===== src/rtl/iiitb_cg_pkg.sv =====
// -----------------------------------------------------------------------------
// iiitb_cg_pkg
// Shared types and constants for the clock-gating controller slice.
//   cg_state_t   : controller state (ON / OFF / WAKE), 2-bit encoding
//   GE_MAX       : saturation value of the gate-event counter
//   *_DEF        : default parameter values used by the modules and interface
//   sat_inc8     : saturating 8-bit increment used by the event counter
// -----------------------------------------------------------------------------
package iiitb_cg_pkg;

    typedef enum logic [1:0] {
        ON   = 2'd0,
        OFF  = 2'd1,
        WAKE = 2'd2
    } cg_state_t;

    localparam logic [7:0] GE_MAX = 8'd255;

    localparam int DW_DEF         = 2;
    localparam int IDLE_LIMIT_DEF = 8;
    localparam int WAKE_DELAY_DEF = 2;
    localparam int CNT_W_DEF      = 4;

    // Increment that sticks at GE_MAX instead of wrapping to zero.
    function automatic logic [7:0] sat_inc8(input logic [7:0] v);
        logic [7:0] r;
        if (v >= GE_MAX) begin
            r = GE_MAX;
        end else begin
            r = v + 8'd1;
        end
        return r;
    endfunction

endpackage


===== src/rtl/iiitb_cg_ctrl_if.sv =====
// -----------------------------------------------------------------------------
// iiitb_cg_ctrl_if
// Bundle of the controller's data-side signals.
//   d_in        : data presented to the gated register bank (DW bits)
//   force_on    : forces activity every cycle
//   en          : registered ICG enable, 1 = clock running
//   gated       : registered, 1 only while the bank clock is stopped
//   idle_cnt    : idle/wake counter (debug, CNT_W bits)
//   gate_events : saturating count of ON->OFF transitions
// Modports: master = traffic source / observer, slave = controller.
// -----------------------------------------------------------------------------
interface iiitb_cg_ctrl_if
    import iiitb_cg_pkg::*;
#(
    parameter int DW    = DW_DEF,
    parameter int CNT_W = CNT_W_DEF
);

    logic [DW-1:0]    d_in;
    logic             force_on;
    logic             en;
    logic             gated;
    logic [CNT_W-1:0] idle_cnt;
    logic [7:0]       gate_events;

    modport master (
        output d_in,
        output force_on,
        input  en,
        input  gated,
        input  idle_cnt,
        input  gate_events
    );

    modport slave (
        input  d_in,
        input  force_on,
        output en,
        output gated,
        output idle_cnt,
        output gate_events
    );

endinterface


===== src/rtl/iiitb_cg_actdet.sv =====
// -----------------------------------------------------------------------------
// iiitb_cg_actdet
// Activity detector for a gated register bank: flags a cycle as active when
// the incoming data differs from the previous cycle's data, or when forced.
// The history register runs on the ungated clock so it keeps tracking d_in
// while the bank itself is stopped.
//   clk      : ungated clock
//   rst      : synchronous active-high reset (clears history to zero)
//   d_in     : monitored data (DW bits)
//   force_on : treat every cycle as active
//   act      : combinational activity flag, consumed by registered logic only
// -----------------------------------------------------------------------------
module iiitb_cg_actdet
    import iiitb_cg_pkg::*;
#(
    parameter int DW = DW_DEF
) (
    input  logic          clk,
    input  logic          rst,
    input  logic [DW-1:0] d_in,
    input  logic          force_on,
    output logic          act
);

    logic [DW-1:0] d_last_r;

    // Previous-cycle copy of the monitored data.
    always_ff @(posedge clk) begin
        if (rst) begin
            d_last_r <= {DW{1'b0}};
        end else begin
            d_last_r <= d_in;
        end
    end

    assign act = (d_in != d_last_r) | force_on;

endmodule


===== src/rtl/iiitb_cg_ctrl.sv =====
// -----------------------------------------------------------------------------
// iiitb_cg_ctrl
// Clock-gating controller driving the enable pin of the integrated clock-gate.
// Counts consecutive idle cycles in ON and drops the enable after IDLE_LIMIT
// of them; any activity while OFF re-enables the clock and holds it for
// WAKE_DELAY cycles (activity ignored) before idle counting resumes.
//   clk : ungated clock, all state on posedge
//   rst : synchronous active-high reset
//   bus : slave side of iiitb_cg_ctrl_if (d_in, force_on in; en, gated,
//         idle_cnt, gate_events out, all outputs registered)
// Legal ranges: IDLE_LIMIT and WAKE_DELAY in 1..2^CNT_W-1.
// -----------------------------------------------------------------------------
module iiitb_cg_ctrl
    import iiitb_cg_pkg::*;
#(
    parameter int DW         = DW_DEF,
    parameter int IDLE_LIMIT = IDLE_LIMIT_DEF,
    parameter int WAKE_DELAY = WAKE_DELAY_DEF,
    parameter int CNT_W      = CNT_W_DEF
) (
    input  logic           clk,
    input  logic           rst,
    iiitb_cg_ctrl_if.slave bus
);

    // Terminal counts: the transition fires on the cycle the counter already
    // holds LIMIT-1, so the window is exactly LIMIT cycles long.
    localparam logic [CNT_W-1:0] IDLE_LAST = CNT_W'(IDLE_LIMIT - 1);
    localparam logic [CNT_W-1:0] WAKE_LAST = CNT_W'(WAKE_DELAY - 1);
    localparam logic [CNT_W-1:0] CNT_ZERO  = {CNT_W{1'b0}};
    localparam logic [CNT_W-1:0] CNT_ONE   = CNT_W'(1);

    cg_state_t        state_r;
    logic             en_r;
    logic             gated_r;
    logic [CNT_W-1:0] cnt_r;
    logic [7:0]       ev_r;
    logic             act_s;

    iiitb_cg_actdet #(
        .DW (DW)
    ) u_actdet (
        .clk      (clk),
        .rst      (rst),
        .d_in     (bus.d_in),
        .force_on (bus.force_on),
        .act      (act_s)
    );

    // Gating FSM with its idle/wake counter and the gate-event counter.
    // The ">=" compares keep a corrupted counter from running past its
    // terminal value; in normal operation they behave as equality.
    always_ff @(posedge clk) begin
        if (rst) begin
            state_r <= ON;
            en_r    <= 1'b1;
            gated_r <= 1'b0;
            cnt_r   <= CNT_ZERO;
            ev_r    <= 8'd0;
        end else begin
            case (state_r)
                ON: begin
                    en_r    <= 1'b1;
                    gated_r <= 1'b0;
                    if (act_s) begin
                        // Activity wins over an expiring idle window.
                        cnt_r <= CNT_ZERO;
                    end else if (cnt_r >= IDLE_LAST) begin
                        state_r <= OFF;
                        en_r    <= 1'b0;
                        gated_r <= 1'b1;
                        cnt_r   <= CNT_ZERO;
                        ev_r    <= sat_inc8(ev_r);
                    end else begin
                        cnt_r <= cnt_r + CNT_ONE;
                    end
                end
                OFF: begin
                    en_r    <= 1'b0;
                    gated_r <= 1'b1;
                    cnt_r   <= CNT_ZERO;
                    if (act_s) begin
                        state_r <= WAKE;
                        en_r    <= 1'b1;
                        gated_r <= 1'b0;
                    end else begin
                        state_r <= OFF;
                    end
                end
                WAKE: begin
                    // Clock held on unconditionally; activity is ignored here.
                    en_r    <= 1'b1;
                    gated_r <= 1'b0;
                    if (cnt_r >= WAKE_LAST) begin
                        state_r <= ON;
                        cnt_r   <= CNT_ZERO;
                    end else begin
                        cnt_r <= cnt_r + CNT_ONE;
                    end
                end
                default: begin
                    // Unreachable encoding: fall back to the clock-running state.
                    state_r <= ON;
                    en_r    <= 1'b1;
                    gated_r <= 1'b0;
                    cnt_r   <= CNT_ZERO;
                end
            endcase
        end
    end

    assign bus.en          = en_r;
    assign bus.gated       = gated_r;
    assign bus.idle_cnt    = cnt_r;
    assign bus.gate_events = ev_r;

endmodule

===== src/flat_wrapper.sv =====
// flat-port wrapper written by rule: the top's interface ports become plain ports
module iiitb_cg_ctrl_flat import iiitb_cg_pkg::*;
#(
    parameter int DW         = DW_DEF,
    parameter int IDLE_LIMIT = IDLE_LIMIT_DEF,
    parameter int WAKE_DELAY = WAKE_DELAY_DEF,
    parameter int CNT_W      = CNT_W_DEF
)
  (clk, rst, bus_d_in, bus_force_on, bus_en, bus_gated, bus_idle_cnt, bus_gate_events);
  iiitb_cg_ctrl_if #(.DW(DW), .CNT_W(CNT_W)) bus_i ();
  input  logic clk;
  input  logic rst;
  input wire logic [$bits(bus_i.d_in)-1:0] bus_d_in;
  input wire logic [$bits(bus_i.force_on)-1:0] bus_force_on;
  output wire logic [$bits(bus_i.en)-1:0] bus_en;
  output wire logic [$bits(bus_i.gated)-1:0] bus_gated;
  output wire logic [$bits(bus_i.idle_cnt)-1:0] bus_idle_cnt;
  output wire logic [$bits(bus_i.gate_events)-1:0] bus_gate_events;
  assign bus_i.d_in = bus_d_in;
  assign bus_i.force_on = bus_force_on;
  assign bus_en = bus_i.en;
  assign bus_gated = bus_i.gated;
  assign bus_idle_cnt = bus_i.idle_cnt;
  assign bus_gate_events = bus_i.gate_events;
  iiitb_cg_ctrl #(.DW(DW), .IDLE_LIMIT(IDLE_LIMIT), .WAKE_DELAY(WAKE_DELAY), .CNT_W(CNT_W)) u_core (.clk(clk), .rst(rst), .bus(bus_i));
endmodule

===== config.mk =====
export PLATFORM = ihp-sg13g2
export DESIGN_NAME = iiitb_cg_ctrl_flat
export DESIGN_NICKNAME = d
export VERILOG_FILES = /design/src/rtl/iiitb_cg_pkg.sv /design/src/rtl/iiitb_cg_ctrl_if.sv /design/src/rtl/iiitb_cg_actdet.sv /design/src/rtl/iiitb_cg_ctrl.sv /design/src/flat_wrapper.sv
export SDC_FILE = /design/constraint.sdc
export NUM_CORES = 1
export LEC_CHECK = 0
export BUFFER_PORTS_ARGS = -buffer_cell sg13g2_buf_2
export CAP_MARGIN = 20
export CORE_ASPECT_RATIO = 1.2
export CORE_MARGIN = 20
export CORE_UTILIZATION = 30
export CTS_BUF_LIST = sg13g2_buf_16
export DETAILED_ROUTE_END_ITERATION = 10
export HOLD_SLACK_MARGIN = 0.15
export PLACE_DENSITY_LB_ADDON = 0.05
export SYNTH_ARGS = -nofsm -noshare
export SYNTH_HDL_FRONTEND = slang
export SYNTH_SLANG_ARGS = --single-unit

===== constraint.sdc =====
create_clock -name clk -period 1.4 [get_ports clk]
set_clock_uncertainty 0.05 [all_clocks]
set_input_delay 0.28 -clock clk [delete_from_list [all_inputs] [get_ports clk]]
set_output_delay 0.28 -clock clk [all_outputs]
set_load 0.05 [all_outputs]

Yosys cells after proc, flatten, opt, wreduce, memory -nomap -nowiden
Cells that the tools add are included.
W data, S select, Z words.
{"block": "word_totals", "out_inout_bits": 14, "elab_cells": 40, "regBits": 18}
{"block": "classes", "n_addsub": 2, "n_lt_le_gt_ge": 3, "muxes": 18, "n_reduce_logical": 3, "n_eq_ne": 6, "bitwise_logic": 2}
{"operator": "$mux W4", "count": 3}
{"operator": "$add A8 B1 Y8 const B", "count": 1}
{"operator": "$ge A8 B8 Y1 const B", "count": 1}
{"operator": "$mux W2", "count": 4}
{"operator": "$mux W8", "count": 1}
{"operator": "$pmux W4 S2", "count": 1}
{"operator": "$mux W1", "count": 6}
{"operator": "$pmux W2 S3", "count": 1}
{"operator": "$reduce_and A3 Y1", "count": 2}
{"operator": "$add A4 B1 Y4 const B", "count": 1}
{"operator": "$ge A4 B1 Y1 const B", "count": 1}
{"operator": "$ge A4 B3 Y1 const B", "count": 1}
{"operator": "$ne A2 B1 Y1 const B", "count": 2}
{"operator": "$pmux W1 S2", "count": 2}
{"operator": "$eq A2 B1 Y1 const B", "count": 1}
{"operator": "$eq A2 B2 Y1 const B", "count": 1}
{"operator": "$logic_not A2 Y1", "count": 1}
{"operator": "$ne A2 B2 Y1", "count": 1}
{"operator": "$ne A2 B2 Y1 const B", "count": 1}
{"operator": "$not A1 Y1", "count": 1}
{"operator": "$or A1 B1 Y1", "count": 1}

Depth between registers and ports, before layout
Gate-level depths: netlist of run 1.
{"block": "logic_depth", "ltp_word": 4, "mapped_depth": 5}

Hierarchy
Synthesis of run 1 repeated with hierarchy kept, for this count alone.
{"block": "unflattened", "cells_unflattened": 85, "area_unflattened_um2": 1487.8}
{"mod": "iiitb_cg_ctrl", "instances": 1, "cells_per_inst": 77, "area_each_um2": 1322.7}
{"mod": "iiitb_cg_actdet", "instances": 1, "cells_per_inst": 8, "area_each_um2": 165.1}

Worst setup path after synthesis of run 1
No wires, ideal clock.
{"block": "synth_path", "path_type": "reg-to-reg", "from": "register u_core.cnt_r[0] (netlist: u_core.bus.idle_cnt[0])", "to": "register u_core.ev_r[7] (netlist: u_core.bus.gate_events[7])", "path_slack_ns": 0.167, "setup_time_ns": 0.126, "t_arrival_ns": 1.057, "stages_incl_launch_ff": 6, "required_time_ns": 1.224, "path_buffers": 1, "path_cell_list": "dfrbpq_1 > nand3_1 > nor4_2 > buf_8 > nand4_1 > a21oi_1"}
{"block": "synth_via", "elab_chain_cells": 2}
{"element": "start: declaration", "line_no": "iiitb_cg_ctrl.sv:36", "text": "logic [CNT_W-1:0] cnt_r;"}
{"element": "start signal: assignment", "line_no": "iiitb_cg_ctrl.sv:75", "text": "cnt_r <= cnt_r + CNT_ONE;"}
{"element": "start signal: assignment", "line_no": "iiitb_cg_ctrl.sv:98", "text": "cnt_r <= cnt_r + CNT_ONE;"}
{"element": "$ge A4 B3 Y1", "line_no": "iiitb_cg_ctrl.sv:68", "text": "end else if (cnt_r >= IDLE_LAST) begin"}
{"element": "$reduce_and A3 Y1 (no source line)"}
{"element": "end signal: assignment", "line_no": "iiitb_cg_ctrl.sv:73", "text": "ev_r <= sat_inc8(ev_r);"}
{"element": "end: declaration", "line_no": "iiitb_cg_ctrl.sv:37", "text": "logic [7:0] ev_r;"}
No other way between the ends.
A chain may end at the register's enable or synchronous reset.

Worst setup path in the final report of run 1
Same ends and word-level chain as after synthesis.

==> impl_results.md, run 1 <==
* Hold_buf cts at 0
* Area contributors post-synth: dfrbpq_1 55%, a21oi_1 5.4%, nor3_1 4.8%
* Setup violations, final at 0
* Distinct cells, synth at 27
* Sequential cell area fraction in the yosys report at 54.84%
* CP max stage cell: nor4_2
* Tot Pwr at around 1.4 mW
* N_diodes at 0
* TNS Setup at 0 ns
* Initial Util at 32.88%
* # IOs at 19
* Tap cells at 0
* Clk pwr share at around 50%
* HPWL after detailed placement at 2.012 mm
* # Max-Cap Violations at 0
* Die Area at approximately 12000 um2
* Main synth FF type: dfrbpq_1
* Crit path largest cell delay at 0.26 ns
* Routed vias/inst at approximately 5.5
* Crit path launch type: flop
* Area share of the leading cell type in the synthesized netlist at 54.84%
* Status: complete, no violations
* CTS tree: done
* Initial antenna violation count at 0
* Via count at 689
* Core area at 4619 um2
* Drt wl/cell at 20.53 um
* Largest delay share family, worst path: simple AND/OR/NAND/NOR gates
* Pleak at 170.1 nW
* Crit path DAT at approximately 1.1 ns
* Cells after Synth at 84
* Max-fanout violation count at 0
* Sequential Power Share at between 40% and 50%
* P per Cell Area at 682.2 nW/um2
* Combinational share of power at 2.5%
* Synth warnings at 1
* Unrepaired setup endpoints after global routing: no
* DIE WIDTH at 105.0 um
* Drt drc at 0
* Total routed wirelength at 2.587 mm
* Grt ovf at 0
* Fin. Hold Viols at 0
* Worst Reg-to-Reg Cells at 5
* First-pass GRT wire length at about 4.2 mm
* Place WS at 0.09243 ns
* Worst-Skew Late Latency at between 0.1 and 0.15 ns
* Clk pin slew, worst setup/hold paths at 0.02 ns
* Crit-path cells: nand3_1, nor4_2, buf_1, nand4_1, a21oi_1
* Vias in the first global route at 710
* Post-Place Cells at around 120
* Levels on crit path at 5
* Switching power at ~0.20 mW
* DR pass1 iterations at 4
* Slew at the pin with the worst max-slew slack at 0.2787 ns
* Syn avg cell area at 18.08 um2
* Fraction of layout cells with a size suffix above 1 at 19.84%
* P&R area growth vs syn at 34.29%
* Setup bufs post-CTS at 0
* Post-route ant nets at 0
* Layout Cells excl Fill at 126
* Clock sinks at 17
* Largest net degree at the start of global routing at 9
* Fin Hold WS at 0.2628 ns
* Largest buffer count on any clock path at 2
* Worst Hold Depth at 2
* Yosys reg bits at 17
* Rel. slew slack at roughly nine tenths
* Max-slew violations at 0
* CTS Root Cell: buf_16
* Wire length on Metal2 at 1.540 mm
* VDD IR max at 5066 uV
* CP required at 1.35 ns
* Fin worst setup slack at 0.2132 ns
* CTS Buf Count at 5
* Internal Power at roughly 1.2 mW
* Synthesized area at 1519 um2
* CP endpoint kind: flop
* Metal4 routed WL at between 15 and 20 um
* Initial DRC count at 58
* Sw Ratio at approximately 14%
* CP bufs+invs at 1
* Critical path class: flop to flop
* # resized after CTS at 0
* Yosys top cell by area: dfrbpq_1
* RePlAce Congestion at 0.4723
* Crit Path Max Fanout at 6
* Input/output buffers at 17
* # fillers at 291
* Final min period at 1.187 ns
* Num rows at 19
* Max Clk Rate at 0.8426 GHz
* Final worst-path cycle share at 84.77%
* HP Class: primary input to flop
* Vert. Die Dim at 117.9 um
* Total track usage at 3.261%
* Layout Nets at between 100 and 150
* H-tree Lvls at 2
* Metal3 Wirelength at 1.027 mm
-- synthesized netlist by cell type, types with 2 or more instances --
library cell and number:
inv_1 4, and4_1 3, a21oi_1 9, nand4_1 2, dfrbpq_1 17, nand3_1 4, buf_1 2, and3_1 5
or2_1 2, and2_1 4, nand2_1 2, nor3_1 8, nor2_1 3, or3_1 2, nand2b_1 2, xor2_1 3
nor2b_1 2
-- power by group through the flow --
stage / Clock, mW / Sequential (mW) / Combinational [mW]
3_5_place_dp: 0 / 0.665 / 0.0335
5_1_grt: 0.737 / 0.661 / 0.0379
6_report: 0.696 / 0.661 / 0.0341
3_3_place_gp: 0 / 0.665 / 0.0334
4_1_cts: 0.711 / 0.661 / 0.0336
2_1_floorplan: 0 / 0.667 / 0.0223
-- layer usage --
layer / up-vias / part of all wire, % / track usage, %
Metal1: 376 / - / -
Metal2: 303 / 60 / 8.684
Metal3: 10 / 40 / 4.838
Metal4: 0 / 0.70 / 0
Metal5: - / 0 / 0
-- layout make-up --
cell class | count | area, um2 | share of cell area (%)
timing repair buffer | 21 | 199.6 | 9.786
sequential | 17 | 832.8 | 40.84
tie | 18 | 130.6 | 6.406
inverter | 4 | 21.77 | 1.068
clock buffer | 5 | 226.8 | 11.12
clock inverter | 3 | 16.33 | 0.8007
multi-input combinational | 58 | 611.5 | 29.98
-- registers in the layout, indices dropped and copies added, names as in the netlist --
signal	cells
u_core.bus.en	1
u_core.bus.gated	1
u_core.bus.idle_cnt	3
u_core.bus.gate_events	8
u_core.u_actdet.d_last_r	2
u_core.state_r	2
-- final timing paths --
| kind | slack (ns) | end | from |
|---|---|---|---|
| setup / recovery | 0.21 | u_core.bus.gate_events[7] | u_core.bus.idle_cnt[0] |
| hold / removal | 0.26 | u_core.u_actdet.d_last_r[0] | bus_d_in[0] |
| setup reg to reg | 0.21 | u_core.bus.gate_events[7] | u_core.bus.idle_cnt[0] |
| hold reg to reg | 0.26 | u_core.bus.gate_events[4] | u_core.bus.gate_events[4] |
-- layout by cell type (no fill, tap or decap), types with 3 or more instances in the layout --
cell type	synthesis	layout
and4_1	3	3
buf_16	0	5
nor3_1	8	8
buf_2	0	17
a21oi_1	9	9
buf_1	2	3
xor2_1	3	3
nor2_1	3	3
nand3_1	4	4
tiehi	1	17
and3_1	5	5
and2_1	4	4
inv_1	4	7
dfrbpq_1	17	17
-- worst register-to-register path, delay by kind of cell, from the launching register on --
family	cells	stage delay (ns)
buf+inv	1	0.15
compound gates	1	0.10
flops	1	0.23
simple gates	3	0.53
-- metrics by stage --
step	cell area, um2	util [%]
6_report	2039	44.15
5_1_grt	2039	44.15
4_1_cts	2039	44.15
3_5_place_dp	1796	38.88
3_3_place_gp	1796	38.88
2_1_floorplan	1635	-
-- cells by family after synthesis --
group,Yosys count,synth area share (%)
XOR/XNOR,4,3.823
AO/OA/AOI/OAI,11,6.930
flip-flops,17,54.84
AND/OR/NAND/NOR,43,29.51
other,2,0.9558
buffers and inverters,7,3.943
Note: power is estimated with default switching activity, not from simulation.
==> inputs of run 2 (changes only) <==
clock period = 1.2 ns   (was 1.4 ns; I/O delays follow)
==> impl_results.md, run 2 (synthesis results as in run 1) <==
* Num rows at 19 (unchanged)
* Hold Path Origin: rst
* HP Class: primary input to flop
* Clk pwr share at 49.8% (-0.2 points)
* Fin. Hold Viols at 0 (unchanged)
* CTS Buf Count at 5 (unchanged)
* # Max-Cap Violations at 0 (unchanged)
* Initial antenna violation count at 0 (unchanged)
* Switching power at 0.2240 mW (+15%)
* Worst r2r dst: u_core.bus.gate_events[1]
* Die Area at 12380 um2 (unchanged)
* P per Cell Area at 773.8 nW/um2 (+13%)
* DIE WIDTH at 105.0 um (unchanged)
* Final min period at 1.073 ns (-0.1134 ns)
* Total track usage at 3.193% (-0.068 points)
* Total routed wirelength at 2.542 mm (-1.7%)
* Rel. slew slack at 89.87% (+0.99 points)
* Routed vias/inst at 4.948 (-9.5%)
* Crit path DAT at 1.03 ns (-0.11 ns)
* Layout Cells excl Fill at 135 (+7.1%)
* Pleak at 167.7 nW (-1.4%)
* Fraction of layout cells with a size suffix above 1 at 21.48% (+1.6 points)
* Crit path launch type: flop
* Worst Hold Depth at 2 (unchanged)
* Final worst-path cycle share at 89.44% (+4.7 points)
* Hold_buf cts at 0 (unchanged)
* Core Util, Final at 45.40% (+1.3 points)
* Drt wl/cell at 18.83 um (-8.3%)
* First-pass GRT wire length at 4.240 mm (+0.66%)
* Commonest cells after routing, fill and taps aside: 19 x buf_2, 17 x tiehi, 14 x dfrbpq_1
* Setup violations, final at 0 (unchanged)
* Largest buffer count on any clock path at 2 (unchanged)
* Sw Ratio at 13.80% (-0.22 points)
* Input/output buffers at 17 (unchanged)
* Fin worst setup slack at 0.1267 ns (-0.08656 ns)
* Max-fanout violation count at 0 (unchanged)
* # IOs at 19 (unchanged)
* Vias in the first global route at 745 (+4.9%)
* Register-to-register setup slack at 0.13 ns (-0.09 ns)
* Number of flip-flops in the largest register at 8 (unchanged)
* Clk pin slew, worst setup/hold paths at 0.02 ns (about the same)
* CTS tree: done
* Critical path class: flop to flop
* CTS Root Cell: buf_16
* CP required at 1.16 ns (-0.19 ns)
* HPWL after detailed placement at 1.995 mm (-0.84%)
* Status: complete, no violations
* Slew at the pin with the worst max-slew slack at 0.2540 ns (-0.02471 ns)
* Combinational share of power at 2.7% (+0.2 points)
* TNS Setup at 0 ns (unchanged)
* N_diodes at 0 (unchanged)
* DP Area at 1823 um2 (+1.5%)
* Tap cells at 0 (unchanged)
* CP endpoint kind: flop
* VDD IR max at 6009 uV (+19%)
* P&R area growth vs syn at 38.11%
* RePlAce Congestion at 0.4729 (+0.13%)
* Fin Hold WS at 0.2095 ns (-0.05327 ns)
* Commonest non-fill, non-tap cell in the layout: buf_2
* Sequential Power Share at 47.6% (about the same)
* Hold endpoint: u_core.bus.idle_cnt[1]
* Final instance area at 2097 um2 (+2.8%)
* Clock sinks at 17 (unchanged)
* Reg2reg start: u_core.bus.idle_cnt[0]
* Post-route ant nets at 0 (unchanged)
* Tot Pwr at 1.623 mW (+17%)
* Initial DRC count at 20 (-66%)
* Drt drc at 0 (unchanged)
* Largest net degree at the start of global routing at 9 (unchanged)
* H-tree Lvls at 2 (unchanged)
* DR pass1 iterations at 7 (+3)
* Core area at 4619 um2 (unchanged)
* Via count at 668 (-3.0%)
* Internal Power at 1.399 mW (+17%)
* # fillers at 286 (-1.7%)
* Crit Path Max Fanout at 8 (+2)
* Worst Reg-to-Reg Cells at 5 (unchanged)
* Place WS at -0.03356 ns (-0.1260 ns)
* Vert. Die Dim at 117.9 um (unchanged)
* Max-slew violations at 0 (unchanged)
* Layout Nets at 139 (+6.9%)
* Initial Util at 32.88% (unchanged)
* Grt ovf at 0 (unchanged)
* Post-Place Cells at 123 (+4.2%)
* Max Clk Rate at 0.9317 GHz (+11%)
* Worst-Skew Late Latency at 0.13 ns (about the same)
-- run 2: how the worst max path moves through the flow --
| stage | start | endpoint | slack, ns | depth (start not counted) |
|---|---|---|---|---|
| after CTS | u_core.state_r[0] | u_core.bus.gate_events[7] | 0.05 | 5 |
| after detailed placement | bus_d_in[1] | u_core.bus.gate_events[7] | -0.03 | 6 |
| after global placement | bus_d_in[1] | u_core.bus.gate_events[1] | 0.008 | 6 |
| final | u_core.bus.idle_cnt[0] | u_core.bus.gate_events[1] | 0.13 | 5 |
| after global routing | u_core.bus.idle_cnt[0] | u_core.bus.gate_events[3] | -0.008 | 5 |
| after floorplan | u_core.bus.idle_cnt[1] | u_core.bus.gate_events[7] | 0.08 | 5 |
-- run 2: worst max-delay path, stage by stage, from the launching register on --
cell and delay, ns:
dfrbpq_2 0.21, nand3_1 0.12, nor4_2 0.20, buf_2 0.17, and4_1 0.17, nor3_1 0.04
-- run 2: area by class of cell --
cell class | count | area (um2) | share of cell area (%)
clock buffers | 5 | 226.8 | 10.81
clock inverters | 3 | 16.33 | 0.7785
inverters | 4 | 21.77 | 1.038
multi-input cells | 58 | 611.5 | 29.15
flip-flops and latches | 17 | 838.3 | 39.97
tie cells | 18 | 130.6 | 6.228
repair buffers | 30 | 252.2 | 12.02
-- run 2: power by group through the flow --
stage | Sequential [mW] | Combinational (mW) | Clock, mW
2_1_floorplan | 0.779 | 0.0260 | 0
3_3_place_gp | 0.777 | 0.0427 | 0
3_5_place_dp | 0.777 | 0.0429 | 0
4_1_cts | 0.772 | 0.0430 | 0.826
5_1_grt | 0.772 | 0.0486 | 0.847
6_report | 0.772 | 0.0430 | 0.808
-- run 2: what timing repair did --
item / CTS / global route
setup buffers: 0 / 4
resized for setup: 0 / 1
setup endpoints to repair: 0 / 4
-- run 2: per-layer routing --
layer	GRT usage [%]	wire (um)	vias up
Metal1	-	-	393
Metal2	7.859	1439	273
Metal3	5.224	1098	2
Metal4	0	4	0
Metal5	0	0	-
